`config.mk`:
```
export PLATFORM = asap7
export DESIGN_NAME = uart_rx_deserializer
export DESIGN_NICKNAME = d
export VERILOG_FILES = /design/src/rtl/uart_rx_deserializer.sv
export SDC_FILE = /design/constraint.sdc
export NUM_CORES = 1
export LEC_CHECK = 0
export ABC_AREA = 1
export ABC_CLOCK_PERIOD_IN_PS = 240
export BUFFER_PORTS_ARGS = -buffer_cell BUFx2_ASAP7_75t_R
export CAP_MARGIN = 25
export CORE_UTILIZATION = 61
export CORNER = BC
export DETAILED_ROUTE_END_ITERATION = 6
export PLACE_DENSITY = 0.91
export SLEW_MARGIN = 25
export SYNTH_ARGS = -nofsm -noshare
export SYNTH_HDL_FRONTEND = slang
export SYNTH_SLANG_ARGS = --single-unit
```
`constraint.sdc`:
```
# times in ps, capacitances in fF
create_clock -name CLK100MHZ -period 240 [get_ports CLK100MHZ]
set_input_delay 12 -clock CLK100MHZ [delete_from_list [all_inputs] [get_ports CLK100MHZ]]
set_output_delay 12 -clock CLK100MHZ [all_outputs]
set_load 3 [all_outputs]
```
`src/rtl/uart_rx_deserializer.sv`:
```
// 8N1 UART receiver: 2-FF synchronizer, mid-bit sampling FSM and a one-entry
// valid/ready output buffer with framing-error and overrun pulses.
module uart_rx_deserializer #(
  parameter int unsigned CLK_FREQ_HZ = 100_000_000,
  parameter int unsigned BAUD_RATE   = 115200,
  parameter int unsigned DATA_BITS   = 8
) (
  input  logic                 CLK100MHZ,
  input  logic                 rst_p,
  input  logic                 uart_rxd,
  output logic [DATA_BITS-1:0] rx_data,
  output logic                 rx_valid,
  input  logic                 rx_ready,
  output logic                 frame_err,
  output logic                 overrun
);

  localparam int unsigned ClksPerBit = CLK_FREQ_HZ / BAUD_RATE;
  localparam int unsigned HalfBit    = ClksPerBit / 2;
  localparam int unsigned CntW       = $clog2(ClksPerBit);
  localparam int unsigned IdxW       = (DATA_BITS > 1) ? $clog2(DATA_BITS) : 1;

  localparam logic [CntW-1:0] HalfLoad = CntW'(HalfBit - 1);
  localparam logic [CntW-1:0] BitLoad  = CntW'(ClksPerBit - 1);
  localparam logic [IdxW-1:0] LastIdx  = IdxW'(DATA_BITS - 1);

  typedef enum logic [2:0] {
    StIdle,
    StStart,
    StData,
    StStop,
    StWaitIdle
  } state_e;

  state_e                 state_q, state_d;
  logic                   sync1_q, sync2_q;
  logic [CntW-1:0]        cnt_q, cnt_d;
  logic [IdxW-1:0]        idx_q, idx_d;
  logic [DATA_BITS-1:0]   shift_q, shift_d;
  logic [DATA_BITS-1:0]   data_q, data_d;
  logic                   valid_q, valid_d;
  logic                   frame_err_q, frame_err_d;
  logic                   overrun_q, overrun_d;
  logic                   rxd_s;
  logic                   issue;

  // Line idles high, so the synchronizer resets to 1 to avoid a false start.
  always_ff @(posedge CLK100MHZ or posedge rst_p) begin
    if (rst_p) begin
      sync1_q <= 1'b1;
      sync2_q <= 1'b1;
    end else begin
      sync1_q <= uart_rxd;
      sync2_q <= sync1_q;
    end
  end

  assign rxd_s = sync2_q;

  always_ff @(posedge CLK100MHZ or posedge rst_p) begin
    if (rst_p) begin
      state_q     <= StIdle;
      cnt_q       <= '0;
      idx_q       <= '0;
      shift_q     <= '0;
      data_q      <= '0;
      valid_q     <= 1'b0;
      frame_err_q <= 1'b0;
      overrun_q   <= 1'b0;
    end else begin
      state_q     <= state_d;
      cnt_q       <= cnt_d;
      idx_q       <= idx_d;
      shift_q     <= shift_d;
      data_q      <= data_d;
      valid_q     <= valid_d;
      frame_err_q <= frame_err_d;
      overrun_q   <= overrun_d;
    end
  end

  always_comb begin
    state_d     = state_q;
    cnt_d       = cnt_q;
    idx_d       = idx_q;
    shift_d     = shift_q;
    data_d      = data_q;
    valid_d     = valid_q;
    frame_err_d = 1'b0;
    overrun_d   = 1'b0;
    issue       = 1'b0;

    if (valid_q && rx_ready) begin
      valid_d = 1'b0;
    end

    unique case (state_q)
      StIdle: begin
        if (!rxd_s) begin
          cnt_d   = HalfLoad;
          state_d = StStart;
        end
      end
      StStart: begin
        if (cnt_q == '0) begin
          if (!rxd_s) begin
            idx_d   = '0;
            cnt_d   = BitLoad;
            state_d = StData;
          end else begin
            state_d = StIdle;
          end
        end else begin
          cnt_d = cnt_q - 1'b1;
        end
      end
      StData: begin
        if (cnt_q == '0) begin
          shift_d[idx_q] = rxd_s;
          cnt_d          = BitLoad;
          if (idx_q == LastIdx) begin
            state_d = StStop;
          end else begin
            idx_d = idx_q + 1'b1;
          end
        end else begin
          cnt_d = cnt_q - 1'b1;
        end
      end
      StStop: begin
        // Return to idle mid-stop-bit so back-to-back frames are not lost.
        if (cnt_q == '0) begin
          if (rxd_s) begin
            issue   = 1'b1;
            state_d = StIdle;
          end else begin
            frame_err_d = 1'b1;
            state_d     = StWaitIdle;
          end
        end else begin
          cnt_d = cnt_q - 1'b1;
        end
      end
      StWaitIdle: begin
        if (rxd_s) begin
          state_d = StIdle;
        end
      end
      default: state_d = StIdle;
    endcase

    if (issue) begin
      if (!valid_q || rx_ready) begin
        data_d  = shift_q;
        valid_d = 1'b1;
      end else begin
        overrun_d = 1'b1;
      end
    end
  end

  assign rx_data   = data_q;
  assign rx_valid  = valid_q;
  assign frame_err = frame_err_q;
  assign overrun   = overrun_q;

endmodule

```
## After elaboration in Yosys (flattened, before gate mapping)

Cells that the tools add are included.

- Multiply operators: 0
- Div/mod/pow operators: 0
- Bitwise gates (word level): 0
- Reductions and logical operators: 13
- Eq/ne operators: 15
- Add/sub/neg operators: 2
- Magnitude comparators: 2
- Multiplexer cells: 34
- Shifts and indexed selects: 0

Operators with widths:

| kind | count |
|---|---|
| 10-bit two-way mux | 5 |
| 10-bit case mux with 4 select lines | 1 |
| 3-bit two-way mux | 11 |
| 2-bit != test (second input constant) | 9 |
| 3-bit case mux with 5 select lines | 1 |
| 1-bit two-way mux | 12 |
| 10-bit zero test | 1 |
| 10-bit by 1-bit subtractor with 10-bit output (second input constant) | 1 |
| 8-bit bitwise mux | 1 |
| 3-bit by 2-bit == test with 1-bit output (second input constant) | 2 |
| 3-bit == test (second input constant) | 2 |
| 3-bit case mux with 2 select lines | 1 |
| 6-bit AND reduction | 1 |
| 5-bit AND reduction | 1 |
| 3-bit by 4-bit < comparator with 1-bit output (second input constant) | 1 |
| 2-bit AND reduction | 2 |
| 4-bit AND reduction | 1 |
| 4-bit nonzero test | 1 |
| 3-bit by 1-bit adder with 3-bit output (second input constant) | 1 |
| 1-bit demux with 3-bit select | 1 |
| 3-bit by 1-bit == test with 1-bit output (second input constant) | 1 |
| 3-bit by 1-bit >= comparator with 1-bit output (second input constant) | 1 |
| 3-bit zero test | 1 |
| 3-bit != test (second input constant) | 1 |
| 5 further kinds | 6 |

- Output and inout port bits: 11
- Flip-flop bits (word level): 37
- Memories kept: 0
- Memory bits (read-only): 0
- Bits in writable memories: 0
- Input port bits: 4
- Latch bits: 0
- Logic and storage cells: 76

## Depth between registers and ports, before layout

Gate-level depths: netlist (run 1).

- Word-level depth: 5
- Depth in mapped cells: 9

## Worst setup path before layout (run 1)

No wires, ideal clock.

- Kind: flip-flop to flip-flop
- Start point: reg cnt_q[0]
- End point: reg cnt_q[4]
- Setup time: 15.4 ps
- Clock period less this slack: 210.0 ps
- Arrival time: 194.6 ps
- Path buffers: 1
- Required time: 224.6 ps
- Stages on the path, launching flop included: 9
- Setup slack: 30.0 ps
- Cell sequence: DFFASRHQNx1 > NAND2x2 > NOR2x2 > NAND2x2 > NOR2x2 > AOI21x1 > BUFx6f > INVx8 > AOI22x1

- Cells in the longest elaborated chain, start to end: 3

RTL lines:

| element | RTL line | RTL |
|---|---|---|
| start: declaration | 37 | `logic [CntW-1:0] cnt_q, cnt_d;` |
| start signal: assignment | 72 | `cnt_q <= cnt_d;` |
| 10-bit by 1-bit subtractor with 10-bit output or 10-bit zero test (tied branches) | - |  |
| 10-bit two-way mux, or another cell as far along | 132 | `if (cnt_q == '0) begin` |
| 10-bit case mux with 4 select lines or 4-bit AND reduction (tied branches) | - |  |

Several ways; a longest one is shown, not always the timed one. The select of a mux whose other input is x is not followed.
A chain may end at the register's enable or synchronous reset.

## Worst setup path after layout (run 1)

- Start point: reg cnt_q[2]
- End point: reg cnt_q[4]

The elaborated chain is that of the path after synthesis.

==> results of run 1 <==
## metrics by stage
step | cells | total power [W] | setup slack, ps
after floorplan | 276 | 0.000169 | 30.0
after global placement | 346 | 0.000172 | 23.6
after detailed placement | 346 | 0.000172 | 18.5
after CTS | 359 | 0.000311 | 15.0
after global routing | 359 | 0.000319 | 2.89
final | 359 | 0.000311 | 11.2
## sequential cells by signal (all words and copies together), names as in the netlist
register,count
rx_valid,1
sync1_q,1
state_q,3
shift_q,8
cnt_q,10
rxd_s,1
idx_q,3
rx_data,8
overrun,1
frame_err,1
## cell families (layout without fill, tap and decap cells)
| group | after synthesis | count (layout) | synth area share (%) |
|---|---|---|---|
| AO/OA/AOI/OAI | 48 | 48 | 16.6 |
| flip-flops | 37 | 37 | 42.7 |
| buffers and inverters | 50 | 81 | 7.55 |
| other | 1 | 37 | 0.133 |
| AND/OR/NAND/NOR | 100 | 100 | 31.1 |
| XOR/XNOR | 4 | 4 | 1.95 |
## cell type report
type	count	area, sq um	area share (%)
Tie cell	37	1.62	4.21
Tap cell	52	1.52	3.95
Clock buffer	6	0.598	1.56
Clock inverter	2	0.146	0.380
Inverter	46	2.11	5.50
Multi-Input combinational cell	152	16.3	42.4
Sequential cell	37	14.0	36.5
Timing Repair Buffer	27	2.08	5.43
## tightest hold or removal path, cell delays in order
cell	delay [ps]
BUFx2	11
BUFx2	12
INVx1	34
## power by group
part	switching [W]	internal (W)	leakage, nW
clock network	0.0000809	0.0000609	0.544
registers	0.000000771	0.000149	4.06
logic	0.0000147	0.00000410	16.3
total	0.0000964	0.000215	20.9
## cells in the final DEF, fill, tap and decap left out
cell type,count
TIEHIx1,37
AND2x2,10
BUFx3,8
OA21x2,4
NAND2x1,44
NAND3x2,1
INVx8,1
INVx1,45
OR4x1,1
NOR2x1,20
DFFASRHQNx1,37
XOR2x2,4
INVx3,2
NAND3x1,11
BUFx2,24
OR4x2,1
NOR2x2,2
OAI22x1,3
AO21x1,11
AND3x1,5
OR5x1,1
AOI21x1,5
AOI22x1,1
BUFx12,1
OAI21x1,22
NOR3x1,2
NAND2x2,2
AOI211x1,2
## routing by layer
layer	wire (microns)	part of all wire, %
M3	239	50
M4	39	8.1
M6	0	0
M2	193	40
M5	7	1.5
M7	0	0
## path summary, 6_finish.rpt
kind                                 startpoint                   end  slack (ps)
setup / recovery           cnt_q[2]$_DFFE_PP0P_  cnt_q[4]$_DFFE_PP0P_          11
hold / removal                            rst_p  cnt_q[6]$_DFFE_PP0P_         0.6
setup reg to reg           cnt_q[2]$_DFFE_PP0P_  cnt_q[4]$_DFFE_PP0P_          11
hold reg to reg               sync1_q$_DFF_PP1_       rxd_s$_DFF_PP1_          32
max in group asynchronous                 rst_p  idx_q[0]$_DFFE_PP0P_         174
min in group CLK100MHZ                 rx_ready     overrun$_DFF_PP0_           2
## cell usage after synthesis (all sizes together)
cell,count,area share [%]
INV,46,6.4
XOR2,4,2.0
OR4,2,0.67
BUF,4,1.1
DFFASRHQN,37,43
NOR3,2,0.98
AND2,10,2.7
OAI22,3,1.3
AOI22,1,0.44
OR5,1,0.36
OA21,4,1.2
TIEHI,1,0.13
NOR2,22,6.2
AOI211,2,1.1
NAND3,12,6.3
AOI21,5,1.8
NAND2,46,13
AND3,5,1.3
AO21,11,2.9
OAI21,22,7.8
==> impl_metrics.py, run 1 <==
metrics = {
    "placed_design": {
        "port-buffer-count": 14,
        "postPlaceCellArea_sq_um": 37.3,
        "dp_hpwl_microns": 383,
        "place.gp.congestion": 0.531,
    },
    "floorplan": {
        "die_x_microns": 9.34,
        "pin_count": 15,
        "die-height_microns": 9.34,
        "core_sq_um": 51.2,
        "die-area_sq_um": 87.2,
        "rows": 26,
        "initial_core_util_pct": 64.2,
    },
    "setup_path": {
        "required_ps": 265,
        "cp_common_cell": "NOR2x2",
        "cp_max_fo": 10,
        "crit_path_top_delay_cell": "DFFASRHQNx1",
        "arrival_ps": 254,
        "crit_chain": "NAND2x1 > NOR2x2 > NAND2x2 > NOR2x2 > AOI21x1 > BUFx3 > INVx8 > AOI22x1",
        "critPathLaunchType": "flip-flop",
        "crit_path_max_incr_delay_ps": 55,
        "crit_cells": 8,
        "crit_family": "simple AND/OR/NAND/NOR gates",
        "rr_worst_depth": 8,
        "crit_path_end_kind": "flip-flop",
        "critPathKind": "flip-flop to flip-flop",
        "crit_buf_inv": 2,
    },
    "global_routing": {
        "m2_usage_pct": 17.6,
        "grt-ovfl-total": 0,
        "grt_pass1_vias": 1932,
        "grt_use_m3_pct": 14.8,
        "grt_max_degree": 25,
        "m4_usage_pct": 2.20,
        "grtUsageTotal_pct": 7.45,
        "grt_pass1_wl_microns": 851,
        "top_usage_layer": "M2",
    },
    "layout": {
        "fin_util_pct": 75.0,
        "nFillCells": 249,
        "antenna_cells": 0,
        "drive_gt1_share_pct": 19.5,
        "final_cell_area_sq_um": 38.4,
        "fin_nets": 310,
        "syn_to_final_growth_pct": 16.9,
    },
    "detailed_routing": {
        "routedWlPerCell_microns": 1.33,
        "finalWirelength_microns": 479,
        "vias": 2102,
        "antenna_left": 0,
        "routed_via_density": 5.86,
        "dr.pass1.iters": 2,
        "drc_errors": 0,
        "drt_iter0_markers": 17,
    },
    "clocking": {
        "cts_hold_buf": 5,
        "numCtsBuffers": 5,
        "cts.htree.levels": 2,
        "cts_setup_buffers": 0,
        "cts_tree": "built",
        "cts_sinks": 37,
        "cts_root_buf": "BUFx2",
        "worstSkewPairLatency_ps": 40,
        "cts.repair.resized": 0,
        "cts.clk_slew.worst_paths_ps": 25,
        "clockBufferDepth": 2,
    },
    "sta": {
        "fmax_ghz": 4.37,
        "grt_setup_unrepaired": "false",
        "min_period_over_period_pct": 95.3,
        "finalSetupViolations": 0,
        "fin_tns_setup_ps": 0,
        "fin_crit_ps": 229,
        "hold_violations": 0,
        "worst_pin_slew_ps": 92.0,
        "slew_viol_final": 0,
        "fin_skew_ps": 4.27,
        "slew_headroom_pct": 71.3,
        "whs_ps": 0.571,
    },
    "synth": {
        "synth_cells": 240,
        "yosys.cell_types.count": 26,
        "synth-seq-cells": 37,
        "ys.warnings.count": 1,
        "synth_seq_area_share_pct": 42.7,
        "netlist_area_sq_um": 32.8,
        "syn_area_per_cell_sq_um": 0.137,
    },
    "power_and_ir_drop": {
        "vdd_drop_max_mv": 2.57,
        "p_per_area_nw_per_um2": 8100,
        "p_leak_nw": 20.9,
    },
    "job": {
        "maxCapViolations": 0,
    },
    "outcome": {
        "status": "finished clean",
    },
    "min_path": {
        "min_path_type": "primary input to async pin",
    },
}
No activity file was read; power rests on OpenSTA's default activity.
==> inputs of run 2 (changes only) <==
--- a/config.mk
+++ b/config.mk
@@ -7,12 +7,12 @@
 export LEC_CHECK = 0
 export ABC_AREA = 1
 export ABC_CLOCK_PERIOD_IN_PS = 240
-export BUFFER_PORTS_ARGS = -buffer_cell BUFx2_ASAP7_75t_R
+export BUFFER_PORTS_ARGS = -buffer_cell BUFx4_ASAP7_75t_R
 export CAP_MARGIN = 25
-export CORE_UTILIZATION = 61
+export CORE_UTILIZATION = 30
 export CORNER = BC
 export DETAILED_ROUTE_END_ITERATION = 6
-export PLACE_DENSITY = 0.91
+export PLACE_DENSITY = 0.56
 export SLEW_MARGIN = 25
 export SYNTH_ARGS = -nofsm -noshare
 export SYNTH_HDL_FRONTEND = slang
==> impl_metrics.py, run 2 (same netlist as run 1, synthesis figures left out) <==
metrics = {
    "clocking": {
        "clockBufferDepth": 2,
        "cts_sinks": 37,
        "cts.clk_slew.worst_paths_ps": 26,
        "cts_root_buf": "BUFx2",
        "cts_tree": "built",
        "numCtsBuffers": 5,
        "cts.htree.levels": 2,
        "worstSkewPairLatency_ps": 39,
    },
    "layout": {
        "multi_input_area_sq_um": 16.3,
        "antenna_cells": 0,
        "top_register": "cnt_q",
        "area.sequential_sq_um": 14.0,
        "final_common_cell": "INVx1",
        "largest_reg_flops": 10,
        "layout_common_cells": "INVx1, NAND2x1, DFFASRHQNx1, TIEHIx1, OAI21x1",
        "fin_nets": 310,
        "nFillCells": 547,
        "syn_to_final_growth_pct": 20.9,
        "drive_gt1_share_pct": 19.5,
    },
    "sta": {
        "fin_tns_setup_ps": 0,
        "grt_setup_unrepaired": "false",
        "fin_crit_ps": 219,
        "fmax_ghz": 4.56,
        "hold_violations": 0,
        "worst_pin_slew_ps": 94.0,
        "final.setup.worst_slack_ps": 20.9,
        "fin_skew_ps": 3.57,
        "slew_viol_final": 0,
        "min_period_over_period_pct": 91.3,
        "slew_headroom_pct": 70.6,
        "finalSetupViolations": 0,
    },
    "placed_design": {
        "place_worst_setup_slack_ps": 25.5,
        "dp_hpwl_microns": 376,
        "place.gp.congestion": 0.562,
        "port-buffer-count": 14,
    },
    "detailed_routing": {
        "finalWirelength_microns": 491,
        "routedWlPerCell_microns": 1.28,
        "drc_errors": 0,
        "drt_iter0_markers": 18,
        "vias": 2022,
        "antenna_left": 0,
        "dr.pass1.iters": 2,
        "routed_via_density": 5.28,
    },
    "power_and_ir_drop": {
        "p_per_area_nw_per_um2": 8550,
        "vdd_drop_max_mv": 2.28,
        "p_leak_nw": 22.1,
    },
    "global_routing": {
        "grt_pass1_wl_microns": 849,
        "grt-ovfl-total": 0,
        "grtUsageTotal_pct": 4.26,
        "grt_pass1_vias": 1857,
        "grt_max_degree": 25,
    },
    "floorplan": {
        "die-area_sq_um": 155,
        "die-height_microns": 12.5,
        "initial_core_util_pct": 30.7,
        "die_x_microns": 12.5,
        "core_sq_um": 107,
        "rows": 38,
        "pin_count": 15,
    },
    "setup_path": {
        "crit_path_end_kind": "flip-flop",
        "critPathKind": "flip-flop to flip-flop",
        "cp_max_fo": 10,
        "required_ps": 266,
        "arrival_ps": 245,
        "critPathLaunchType": "flip-flop",
    },
    "min_path": {
        "min_path_type": "primary input to async pin",
    },
    "outcome": {
        "status": "finished clean",
    },
    "job": {
        "maxCapViolations": 0,
    },
}
==> run 2: cell types whose count changed in the layout (fill, tap and decap cells not counted) <==
cell,before,now
BUFx4,0,14
BUFx2,24,11
INVx3,2,0
BUFx12,1,2
BUFx3,8,7
BUFx6f,0,1
==> run 2: layout make-up <==
class	count	area share, %
multi-input combinational	152	41.0
sequential	37	35.3
timing repair buffer	27	6.42
tap	76	5.58
inverter	46	5.32
tie	37	4.07
clock buffer	8	2.28
==> run 2: critical path: stages, from the launching register on <==
cell and delay (ps):
DFFASRHQNx1 58, NAND2x2 21, NOR2x2 21, NAND2x2 24, NOR2x2 23, AOI21x1 14, BUFx6f 21, INVx8 8
AOI22x1 11
==> run 2: what timing repair did <==
| item | CTS | global route |
|---|---|---|
| gates resized for setup | 0 | 0 |
| hold buffers | 5 | 0 |
| setup buffers | 0 | 0 |
| hold endpoints to repair | 14 | 0 |
==> run 2: power by group <==
part           switching, W  total [W]  internal [W]  leakage [nW]
sequential      0.000000777   0.000150      0.000149          4.06
clock             0.0000802   0.000170     0.0000897         0.718
combinational     0.0000147  0.0000195    0.00000476          17.3
total             0.0000956   0.000340      0.000244          22.1
==> run 2: worst paths after layout <==
check	start	to	slack, ps	depth (start not counted)
max in group asynchronous	rst_p	rx_data[6]$_DFFE_PP0P_	169	4
min	rst_p	cnt_q[6]$_DFFE_PP0P_	5	3
max	cnt_q[1]$_DFFE_PP0P_	cnt_q[4]$_DFFE_PP0P_	21	8
min in group CLK100MHZ	rx_ready	overrun$_DFF_PP0_	5	4
min reg2reg	sync1_q$_DFF_PP1_	rxd_s$_DFF_PP1_	31	1
max reg2reg	cnt_q[1]$_DFFE_PP0P_	cnt_q[4]$_DFFE_PP0P_	21	8
==> run 2: per-layer routing <==
| layer | vias to the layer above | track usage (%) | wire length (microns) |
|---|---|---|---|
| M1 | 842 | - | - |
| M2 | 1122 | 10.5 | 227 |
| M3 | 49 | 7.72 | 225 |
| M4 | 9 | 1.10 | 25 |
| M5 | 0 | 1.73 | 12 |
| M6 | 0 | 0 | 0 |
| M7 | - | 0 | 0 |
==> run 2: metrics by stage <==
step | std cells | util [%] | instance area (sq um) | hold WS (ps) | power (W)
finish | 383 | 37.2 | 39.7 | 4.55 | 0.000340
detailed placement | 370 | 36.0 | 38.5 | 18.3 | 0.000173
CTS | 383 | 37.2 | 39.7 | 4.43 | 0.000342
floorplan | 276 | - | 34.4 | 2.03 | 0.000169
global placement | 370 | 36.0 | 38.5 | 18.2 | 0.000173
global route | 383 | 37.2 | 39.7 | 2.51 | 0.000353
==> inputs of run 3 (changes only) <==
--- a/config.mk
+++ b/config.mk
@@ -6,13 +6,14 @@
 export NUM_CORES = 1
 export LEC_CHECK = 0
 export ABC_AREA = 1
-export ABC_CLOCK_PERIOD_IN_PS = 240
+export ABC_CLOCK_PERIOD_IN_PS = 200
 export BUFFER_PORTS_ARGS = -buffer_cell BUFx4_ASAP7_75t_R
 export CAP_MARGIN = 25
 export CORE_UTILIZATION = 30
 export CORNER = BC
 export DETAILED_ROUTE_END_ITERATION = 6
-export PLACE_DENSITY = 0.56
+export PLACE_DENSITY = 0.48
+export SKIP_LAST_GASP = 1
 export SLEW_MARGIN = 25
 export SYNTH_ARGS = -nofsm -noshare
 export SYNTH_HDL_FRONTEND = slang
==> constraint.sdc (replaced) <==
# times in ps, capacitances in fF
create_clock -name CLK100MHZ -period 200 [get_ports CLK100MHZ]
set_input_delay 10 -clock CLK100MHZ [delete_from_list [all_inputs] [get_ports CLK100MHZ]]
set_output_delay 10 -clock CLK100MHZ [all_outputs]
set_load 3 [all_outputs]
==> impl_metrics.py, run 3 (same netlist as run 1, synthesis figures left out) <==
metrics = {
    "clocking": {
        "cts.clk_slew.worst_paths_ps": 25,
        "numCtsBuffers": 5,
        "clockBufferDepth": 2,
        "cts_sinks": 37,
        "worstSkewPairLatency_ps": 39,
        "cts.htree.levels": 2,
        "cts_root_buf": "BUFx2",
        "cts_tree": "built",
        "cts.repair.resized": 0,
    },
    "power_and_ir_drop": {
        "internal_power_w": 0.000298,
        "p_leak_nw": 24.7,
        "pwr-share-clk_pct": 50.1,
        "sw_frac_of_total_pct": 27.4,
        "pwr-share-comb_pct": 6.2,
        "vdd_drop_max_mv": 3.54,
        "seq_power_share_pct": 43.7,
        "p_sw_w": 0.000113,
        "p_per_area_nw_per_um2": 9910,
    },
    "setup_path": {
        "critPathKind": "flip-flop to flip-flop",
        "rr_worst_depth": 7,
        "r2r-start": "state_q[2]$_DFFE_PP0P_",
        "r2r_setup_slack_ps": 5,
        "required_ps": 226,
        "critPathLaunchType": "flip-flop",
        "crit_path_end_kind": "flip-flop",
        "cp_max_fo": 4,
        "rr_endpoint": "idx_q[2]$_DFFE_PP0P_",
        "arrival_ps": 221,
    },
    "detailed_routing": {
        "wl_m4_microns": 25,
        "finalWirelength_microns": 543,
        "vias": 2094,
        "wl_m3_microns": 255,
        "drc_errors": 0,
        "routedWlPerCell_microns": 1.35,
        "routed_via_density": 5.21,
        "dr.pass1.iters": 4,
        "drt_iter0_markers": 48,
        "antenna_left": 0,
        "maxUsedRoutingLayer": "M5",
        "wirelength_m2_microns": 252,
    },
    "sta": {
        "worst_pin_slew_ps": 114,
        "whs_ps": 3.78,
        "fmax_ghz": 5.13,
        "finalSetupViolations": 0,
        "min_period_over_period_pct": 97.5,
        "fin_tns_setup_ps": 0,
        "grt_setup_unrepaired": "true",
        "slew_headroom_pct": 64.4,
        "fin_crit_ps": 195,
        "fin_skew_ps": 3.17,
        "hold_violations": 0,
        "slew_viol_final": 0,
    },
    "min_path": {
        "min_to": "overrun$_DFF_PP0_",
        "min_path_type": "primary input to flip-flop",
        "hold_depth": 4,
        "worstHoldStart": "rx_ready",
    },
    "floorplan": {
        "die-area_sq_um": 155,
        "die-height_microns": 12.5,
        "rows": 38,
        "pin_count": 15,
        "die_x_microns": 12.5,
        "initial_core_util_pct": 30.7,
        "core_sq_um": 107,
    },
    "job": {
        "maxCapViolations": 0,
    },
    "placed_design": {
        "port-buffer-count": 14,
        "dpl.cell_count": 380,
        "postPlaceCellArea_sq_um": 39.4,
        "place.gp.congestion": 0.526,
        "dp_hpwl_microns": 422,
    },
    "layout": {
        "largest_reg_flops": 10,
        "fin_nets": 329,
        "drive_gt1_share_pct": 24.2,
        "syn_to_final_growth_pct": 26.3,
        "layout_common_cells": "INVx1, NAND2x1, DFFASRHQNx1, TIEHIx1, BUFx3",
        "top_register": "cnt_q",
        "final_cells": 402,
        "final_cell_area_sq_um": 41.5,
        "antenna_cells": 0,
        "final_common_cell": "INVx1",
    },
    "outcome": {
        "status": "finished clean",
    },
    "global_routing": {
        "grt-ovfl-total": 0,
        "grt_max_degree": 24,
        "grt_pass1_vias": 1942,
        "grtUsageTotal_pct": 4.67,
        "grt_pass1_wl_microns": 914,
    },
}
## run 3: cell types whose count changed in the layout (fill, tap and decap cells not counted), sizes merged
cell | before | now
BUF | 35 | 54
## run 3: layout make-up
cell class / instances / area (sq um)
fillers: 550 / 65.4
multi-input cells: 152 / 16.3
flip-flops and latches: 37 / 14.0
repair buffers: 46 / 4.27
well taps: 76 / 2.22
inverters: 46 / 2.11
tie cells: 37 / 1.62
clock buffers: 8 / 0.948
## run 3: power groups by stage
stage / registers [W] / clock network, W / logic (W)
finish: 0.000180 / 0.000206 / 0.0000255
global route: 0.000180 / 0.000219 / 0.0000275
floorplan: 0.000186 / 0 / 0.0000167
global placement: 0.000186 / 0 / 0.0000235
CTS: 0.000180 / 0.000212 / 0.0000258
detailed placement: 0.000186 / 0 / 0.0000237
## run 3: per-layer routing
| layer | vias to the layer above | GRT usage [%] |
|---|---|---|
| M1 | 880 | - |
| M2 | 1155 | 11.3 |
| M3 | 48 | 8.99 |
| M4 | 11 | 1.39 |
| M5 | 0 | 1.22 |
| M6 | 0 | 0 |
| M7 | - | 0 |
## run 3: how the worst max path moves through the flow
| stage | startpoint | to | slack (ps) | cells past startpoint |
|---|---|---|---|---|
| after floorplan | cnt_q[0]$_DFFE_PP0P_ | cnt_q[4]$_DFFE_PP0P_ | -6 | 8 |
| after global placement | state_q[2]$_DFFE_PP0P_ | idx_q[2]$_DFFE_PP0P_ | 3 | 7 |
| after detailed placement | state_q[2]$_DFFE_PP0P_ | idx_q[2]$_DFFE_PP0P_ | 4 | 7 |
| after CTS | cnt_q[1]$_DFFE_PP0P_ | cnt_q[4]$_DFFE_PP0P_ | 3 | 8 |
| after global routing | cnt_q[3]$_DFFE_PP0P_ | idx_q[2]$_DFFE_PP0P_ | -1 | 7 |
| final | state_q[2]$_DFFE_PP0P_ | idx_q[2]$_DFFE_PP0P_ | 5 | 7 |
## run 3: what timing repair did
item,in CTS,in global routing
hold buffers,5,0
pin swaps,0,3
endpoints found under the hold margin,5,0
setup endpoints to repair,2,20
cloned,0,0
setup buffers,1,8
## run 3: metrics by stage
step           utilization [%]  power [W]  worst slack, ps
2_1_floorplan                -   0.000203            -6.07
3_3_place_gp              36.8   0.000209             3.35
3_5_place_dp              36.8   0.000209             3.52
4_1_cts                   38.2   0.000417             3.38
5_1_grt                   38.8   0.000426            -1.21
6_report                  38.8   0.000411             5.02
## run 3: worst max-delay path: stages, from the launching register on
cell and delay, ps:
DFFASRHQNx1 54, AND2x2 23, NAND2x1 17, NOR2x1 21, OAI21x1 18, NOR2x1 19
AND2x2 21, NOR2x1 7
